File: src/rtl/turn_pkg.sv
// Shared board geometry and turn FSM state encoding; the movement controller
// uses the same START_X/TILE_W/LAST_TILE for its flag-x check.
package turn_pkg;

    localparam int START_X   = 20;
    localparam int TILE_W    = 30;
    localparam int LAST_TILE = 20;
    localparam int DIE_MAX   = 6;
    localparam int TILE_BITS = 5;
    localparam int X_BITS    = 10;

    typedef enum logic [2:0] {
        ST_IDLE  = 3'd0,
        ST_ROLL  = 3'd1,
        ST_ISSUE = 3'd2,
        ST_WAIT  = 3'd3,
        ST_OVER  = 3'd4
    } turn_state_t;

    // Screen x of a tile; 620 at the flag still fits in 10 bits.
    function automatic logic [X_BITS-1:0] tile_x(input logic [TILE_BITS-1:0] t);
        return X_BITS'(START_X) + X_BITS'(t) * X_BITS'(TILE_W);
    endfunction

endpackage

File: src/rtl/die_counter.sv
// Free-running die: cycles 1..DIE_MAX on every clock edge, independent of game state.
module die_counter
    import turn_pkg::*;
(
    input  logic       clk,
    input  logic       rst_n,
    output logic [2:0] value_o
);

    logic [2:0] value_q;
    logic [2:0] value_d;

    assign value_d = (value_q == 3'(DIE_MAX)) ? 3'd1 : value_q + 3'd1;

    always_ff @(posedge clk or negedge rst_n) begin
        if (!rst_n) value_q <= 3'd1;
        else        value_q <= value_d;
    end

    assign value_o = value_q;

endmodule

File: src/rtl/turn_manager.sv
// Two-player turn sequencer feeding the movement controller.
// EXACT_FINISH_EN: overshooting the flag bounces back instead of clamping.
module turn_manager
    import turn_pkg::*;
#(
    parameter int DONE_TIMEOUT = 127
) (
    input  logic              clk,
    input  logic              rst_n,
    input  logic              roll_req,
    input  logic              turn_done,
    output logic [X_BITS-1:0] player1_pos_x,
    output logic [X_BITS-1:0] player2_pos_x,
    output logic              pos_valid,
    output logic              active_player,
    output logic [2:0]        dice_value,
    output logic              game_over,
    output logic              winner
);

    localparam int TMO_W = $clog2(DONE_TIMEOUT);

    turn_state_t          state_q;
    logic [TILE_BITS-1:0] tile1_q, tile2_q;
    logic [2:0]           dice_q;
    logic                 active_q;
    logic                 pos_valid_q;
    logic                 game_over_q;
    logic                 winner_q;
    logic [TMO_W-1:0]     tmo_q;

    logic [2:0]           die_val;
    logic [TILE_BITS-1:0] cur_tile;
    logic [5:0]           sum;
    logic [TILE_BITS-1:0] tile_d;
    logic                 tmo_hit;
    logic                 turn_end;

    die_counter u_die (
        .clk     (clk),
        .rst_n   (rst_n),
        .value_o (die_val)
    );

    assign cur_tile = active_q ? tile2_q : tile1_q;
    assign sum      = 6'(cur_tile) + 6'(dice_q);
    assign tmo_hit  = (tmo_q == TMO_W'(DONE_TIMEOUT - 1));
    assign turn_end = turn_done || tmo_hit;

`ifdef EXACT_FINISH_EN
    assign tile_d = (sum > 6'(LAST_TILE)) ? TILE_BITS'(6'(2 * LAST_TILE) - sum)
                                          : TILE_BITS'(sum);
`else
    assign tile_d = (sum > 6'(LAST_TILE)) ? TILE_BITS'(LAST_TILE) : TILE_BITS'(sum);
`endif

    always_ff @(posedge clk or negedge rst_n) begin
        if (!rst_n) begin
            state_q     <= ST_IDLE;
            tile1_q     <= '0;
            tile2_q     <= '0;
            dice_q      <= '0;
            active_q    <= 1'b0;
            pos_valid_q <= 1'b0;
            game_over_q <= 1'b0;
            winner_q    <= 1'b0;
            tmo_q       <= '0;
        end else begin
            pos_valid_q <= 1'b0;
            case (state_q)
                ST_IDLE: begin
                    if (roll_req) begin
                        dice_q  <= die_val;
                        state_q <= ST_ROLL;
                    end
                end
                ST_ROLL: begin
                    if (active_q) tile2_q <= tile_d;
                    else          tile1_q <= tile_d;
                    // Pulse lines up with ISSUE, so it is always preceded by a low cycle.
                    pos_valid_q <= 1'b1;
                    state_q     <= ST_ISSUE;
                end
                ST_ISSUE: begin
                    tmo_q   <= '0;
                    state_q <= ST_WAIT;
                end
                ST_WAIT: begin
                    if (turn_end) begin
                        if (cur_tile == TILE_BITS'(LAST_TILE)) begin
                            game_over_q <= 1'b1;
                            winner_q    <= active_q;
                            state_q     <= ST_OVER;
                        end else begin
                            active_q <= ~active_q;
                            state_q  <= ST_IDLE;
                        end
                    end else begin
                        tmo_q <= tmo_q + 1'b1;
                    end
                end
                ST_OVER: state_q <= ST_OVER;
                default: state_q <= ST_IDLE;
            endcase
        end
    end

    assign player1_pos_x = tile_x(tile1_q);
    assign player2_pos_x = tile_x(tile2_q);
    assign pos_valid     = pos_valid_q;
    assign active_player = active_q;
    assign dice_value    = dice_q;
    assign game_over     = game_over_q;
    assign winner        = winner_q;

endmodule

File: config.mk
export PLATFORM = asap7
export DESIGN_NAME = turn_manager
export DESIGN_NICKNAME = d
export VERILOG_FILES = /design/src/rtl/turn_pkg.sv /design/src/rtl/die_counter.sv /design/src/rtl/turn_manager.sv
export SDC_FILE = /design/constraint.sdc
export NUM_CORES = 1
export LEC_CHECK = 0
export ABC_CLOCK_PERIOD_IN_PS = 1715
export BUFFER_PORTS_ARGS = -buffer_cell BUFx2_ASAP7_75t_R
export CORE_MARGIN = 1.2
export CORE_UTILIZATION = 42
export CORNER = TC
export DETAILED_ROUTE_END_ITERATION = 10
export GPL_ROUTABILITY_DRIVEN = 0
export GPL_TIMING_DRIVEN = 0
export PLACE_DENSITY = 0.69
export SLEW_MARGIN = 20
export SYNTH_ARGS = -nofsm -noshare
export SYNTH_HDL_FRONTEND = slang
export SYNTH_SLANG_ARGS = --single-unit
File: constraint.sdc
# times in ps, capacitances in fF
create_clock -name clk -period 1715 [get_ports clk]
set_clock_uncertainty 20 [all_clocks]
set_input_delay 171.5 -clock clk [delete_from_list [all_inputs] [get_ports clk]]
set_output_delay 171.5 -clock clk [all_outputs]
set_load 5 [all_outputs]
## Word-level counts from Yosys, hierarchy flattened

Cells that the tools add are included.
Widths: inputs -> output; s select.

| storage, ports and cells | value |
|---|---|
| input port bits | 4 |
| word-level logic and storage cells | 50 |
| output and inout bits | 27 |
| register bits | 30 |

| operators by class | value |
|---|---|
| multipliers | 2 |
| reduce and logical (&&, ||, !) cells | 10 |
| add/subtract/negate cells | 5 |
| order comparisons | 1 |
| equality and inequality tests | 10 |
| bitwise gates (word level) | 2 |
| muxes and demuxes | 10 |

Operators with widths:

| cell | count |
|---|---|
| $add 5x10->10 const A | 2 |
| $mul 5x4->9 const B | 2 |
| $pmux 3 s5 | 1 |
| $pmux 7 s2 | 1 |
| $mux 3 | 4 |
| $mux 5 | 2 |
| $reduce_and 2->1 | 5 |
| $add 7x1->7 const B | 1 |
| $eq 7x7->1 const B | 1 |
| $mux 7 | 1 |
| $add 5x3->6 | 1 |
| $eq 3x2->1 const B | 2 |
| $eq 3x3->1 const B | 2 |
| $gt 6x5->1 const B | 1 |
| $ne 2x2->1 const B | 3 |
| $reduce_and 3->1 | 2 |
| $eq 5x5->1 const B | 1 |
| $add 3x1->3 const B | 1 |
| $eq 3x1->1 const B | 1 |
| $logic_not 3->1 | 1 |
| $not 1->1 | 2 |
| $reduce_bool 2->1 | 1 |
| $logic_or 1x1->1 | 1 |
| $mux 1 | 1 |

## Logic depth before layout (Yosys ltp)

| logic depth | value |
|---|---|
| word-level depth | 5 |
| gate-level depth with buffers | 14 |
| mapped depth without buffers | 13 |

## Hierarchy

A second synthesis with hierarchy kept.

| unflattened totals | value |
|---|---|
| cell total of the unflattened synthesis | 347 |
| area total of the unflattened synthesis | 42.501 sq um |

Modules (own cells, without submodules):

| module | instances | cells each | area an instance (sq um) |
|---|---|---|---|
| turn_manager | 1 | 336 | 40.737 |
| die_counter | 1 | 11 | 1.764 |

## Worst setup path after synthesis

OpenSTA, ideal clock, no wires.

| timing path | value |
|---|---|
| kind | flip-flop to output port |
| start | reg tile1_q[2] |
| end | out player1_pos_x[8] |
| arrival time | 524.1 ps |
| stages on the path, launching flop included | 9 |
| slack | 999.4 ps |
| path buffers | 0 |
| path through | DFFASRHQNx1 > FAx1 > INVx1 > FAx1 > FAx1 > FAx1 > AND3x1 > XNOR2x2 > XNOR2x1 |

| on the way | value |
|---|---|
| longest elaborated chain between the ends | 2 |

RTL lines:

| item | line | RTL |
|---|---|---|
| from (decl) | turn_manager.sv:24 | `logic [TILE_BITS-1:0] tile1_q, tile2_q;` |
| from (signal assigned) | turn_manager.sv:79 | `else tile1_q <= tile_d;` |
| $mul 5x4->9 | turn_pkg.sv:22 | `return X_BITS'(START_X) + X_BITS'(t) * X_BITS'(TILE_W);` |
| $add 5x10->10 | turn_pkg.sv:22 |  |
| to (decl) | turn_manager.sv:12 | `output logic [X_BITS-1:0] player1_pos_x,` |

Every way passes these cells.

## Worst setup path after layout

Same ends and word-level chain as after synthesis.

==> results by group <==
CTS
  • Post-cts repair resize count: 0
  • Clock slew at reported path FFs: 30 ps
  • Post-CTS Setup Inserts: 0
  • CTS max path bufs: 2
  • Number of buffers created by CTS: 5
  • CTS root buf: BUFx2
  • CTS H-Tree Depth: 2
  • TritonCTS sink count: 30
  • CTS tree: built
  • Skew-Pair Late Insertion Delay: 50 ps
  • Hold_buf cts: 0

Finish
  • Register area: 11.37 um2
  • Filler Cells Inserted: 482
  • Layout cell share with drive strength beyond 1: 0.3649
  • Multi-input gate area: 22.88 um2
  • Final nets: 373
  • Most common cell after layout, fill and taps aside: BUFx2
  • Layout area overhead: 16.40%
  • Antenna Cells: 0
  • Most frequent cells in the layout: BUFx2 (39), INVx1 (36), DFFASRHQNx1 (30), TIEHIx1 (30), AO21x1 (24)

Routing
  • Post-DRT Antenna Nets: 0
  • Via count: 2560
  • DRT Pass-1 Iters: 3
  • DRC violations left: 0
  • DR WL/cell: 1.473 um
  • DRT Wirelength: 629 um
  • Initial DRC Count: 88
  • Via density: 5.995

Timing
  • Slew Viols, Final: 0
  • Fin. Hold Viols: 0
  • Final setup viols: 0
  • Setup_tns: 0 ps
  • Max Fclk: 1214 MHz
  • Worst-Margin Slew: 129.6 ps
  • Worst slew margin: 0.5951
  • Tmin final: 823.8 ps
  • Final worst-path cycle share: 0.4803
  • RSZ-0062 raised after global routing: false

Outcome
  • Status: complete, no violations

Yosys
  • Synth Register Bits: 30
  • Yosys cell types: 35
  • Sequential fraction of the synthesis area: 0.2997
  • Synthesized area per cell: 0.1295 um2
  • Yosys synthesis warning count: 1
  • Primary FF master, synth: DFFASRHQNx1
  • Asr flop ratio synth: 1.000
  • Post-Syn Area: 37.95 um2
  • Cells after Synth: 293

Flow run
  • Max Cap Viol: 0

Critical path
  • CP Capture Type: output port
  • Worst setup SP type: flop
  • WP data arrival: 632 ps
  • Critical path class: flop to output port
  • CP required: 1524 ps
  • Worst Path Max Fanout: 6

Placed design
  • PortBufs: 28
  • DP HPWL: 499.9 um

Floorplanning
  • Die Area: 141.7 um2
  • Num ports: 31
  • Initial Util: 0.4375
  • Core area: 86.75 um2
  • Rows: 34
  • Die width: 11.91 um
  • Die Y: 11.91 um

Global routing
  • Overflow after GRT: 0
  • Overall routing resource usage: 0.05792
  • First-pass GRT wire length: 1.090 mm
  • Number of global-route vias before repair: 2487
  • Largest net degree at the start of global routing: 31

Hold path
  • Hold Path Class: flop to flop
metrics by stage:
step                        util  setup slack, ps  cells  area (um2)  hold WS [ps]
after global routing      0.5092            861.9    427       44.18         37.97
after CTS                 0.5092            886.3    427       44.18         35.72
after detailed placement  0.4990            947.3    419       43.29         34.57
after global placement    0.4990            953.7    419       43.29         33.94
final                     0.5092            891.2    427       44.18         36.16
after floorplan                -            999.4    323       39.26         31.90
critical path, cell delays in order, from the launching register on:
cell and delay, ps:
DFFASRHQNx1 93, FAx1 79, INVx1 21, FAx1 104, FAx1 60, FAx1 89
AND3x1 46, XNOR2x2 40, XNOR2x1 20, BUFx2 27
layer usage:
layer  track usage  part of all wire  vias to the layer above  wire length, um
M4         0.01698             0.079                       15               50
M1               -                 -                     1033                -
M6               0                 0                        0                0
M3          0.1197              0.50                       98              316
M5         0.01278             0.024                        0               15
M2          0.1310              0.39                     1414              247
M7               0                 0                        -                0
layout make-up:
class / count / area share
plain buffers: 17 / 0.04092
clock buffers: 8 / 0.02013
inverters: 40 / 0.04092
repair buffers: 28 / 0.04620
flip-flops and latches: 30 / 0.2574
well taps: 68 / 0.04488
multi-input cells: 204 / 0.5178
tie cells: 32 / 0.03168
cells in the mapped netlist, types with 2 or more instances:
cell	instances	share of area
FAx1	11	0.059
OAI21x1	8	0.025
XNOR2x1	4	0.018
OR2x2	3	0.0069
BUFx6f	7	0.027
OA211x2	10	0.031
AOI21x1	8	0.025
DFFASRHQNx1	30	0.30
INVx1	36	0.041
MAJx2	3	0.010
AO21x1	24	0.055
AND4x1	5	0.013
OA21x2	16	0.043
OR4x1	3	0.0081
AO32x1	2	0.0061
NOR2x1	15	0.035
AO22x1	2	0.0069
AND3x1	16	0.037
XNOR2x2	16	0.068
BUFx2	6	0.012
INVx2	4	0.0061
AOI211x1	2	0.0092
BUFx3	4	0.0092
XOR2x2	6	0.025
NAND2x1	16	0.037
OR3x1	11	0.025
AND2x2	17	0.039
state kept, by name, summed over array words and instances, names as in the netlist:
signal and count:
game_over 1, tile2_q 5, tmo_q 7, state_q 3
tile1_q 5, dice_value 3, winner 1, pos_valid 1
u_die.value_o 3, active_player 1
logic make-up after synthesis:
group	Yosys count	synth area share
AND/OR/NAND/NOR	91	0.2186
AO/OA/AOI/OAI	73	0.2032
adder cells (fa/ha/maj)	14	0.06954
flip-flops	30	0.2997
buffers and inverters	57	0.09527
XOR/XNOR	26	0.1114
other	2	0.002305
worst paths after layout:
| path | startpoint | endpoint | slack (ps) | depth (start not counted) |
|---|---|---|---|---|
| max | tile1_q[2]$_DFFE_PN0P_ | player1_pos_x[8] | 891 | 9 |
| min | u_die.value_o[0]$_DFF_PN1_ | u_die.value_o[0]$_DFF_PN1_ | 36 | 0 |
| max reg2reg | tile1_q[1]$_DFFE_PN0P_ | tile2_q[1]$_DFFE_PN0P_ | 1253 | 13 |
| min reg2reg | u_die.value_o[0]$_DFF_PN1_ | u_die.value_o[0]$_DFF_PN1_ | 36 | 0 |
| max in group asynchronous | rst_n | u_die.value_o[0]$_DFF_PN1_ | 1493 | 1 |
| min in group asynchronous | rst_n | tmo_q[2]$_DFFE_PN0P_ | 120 | 1 |
Power is not shown: default switching activity piles up to over one toggle a cycle in this logic, so the estimate is an artifact.
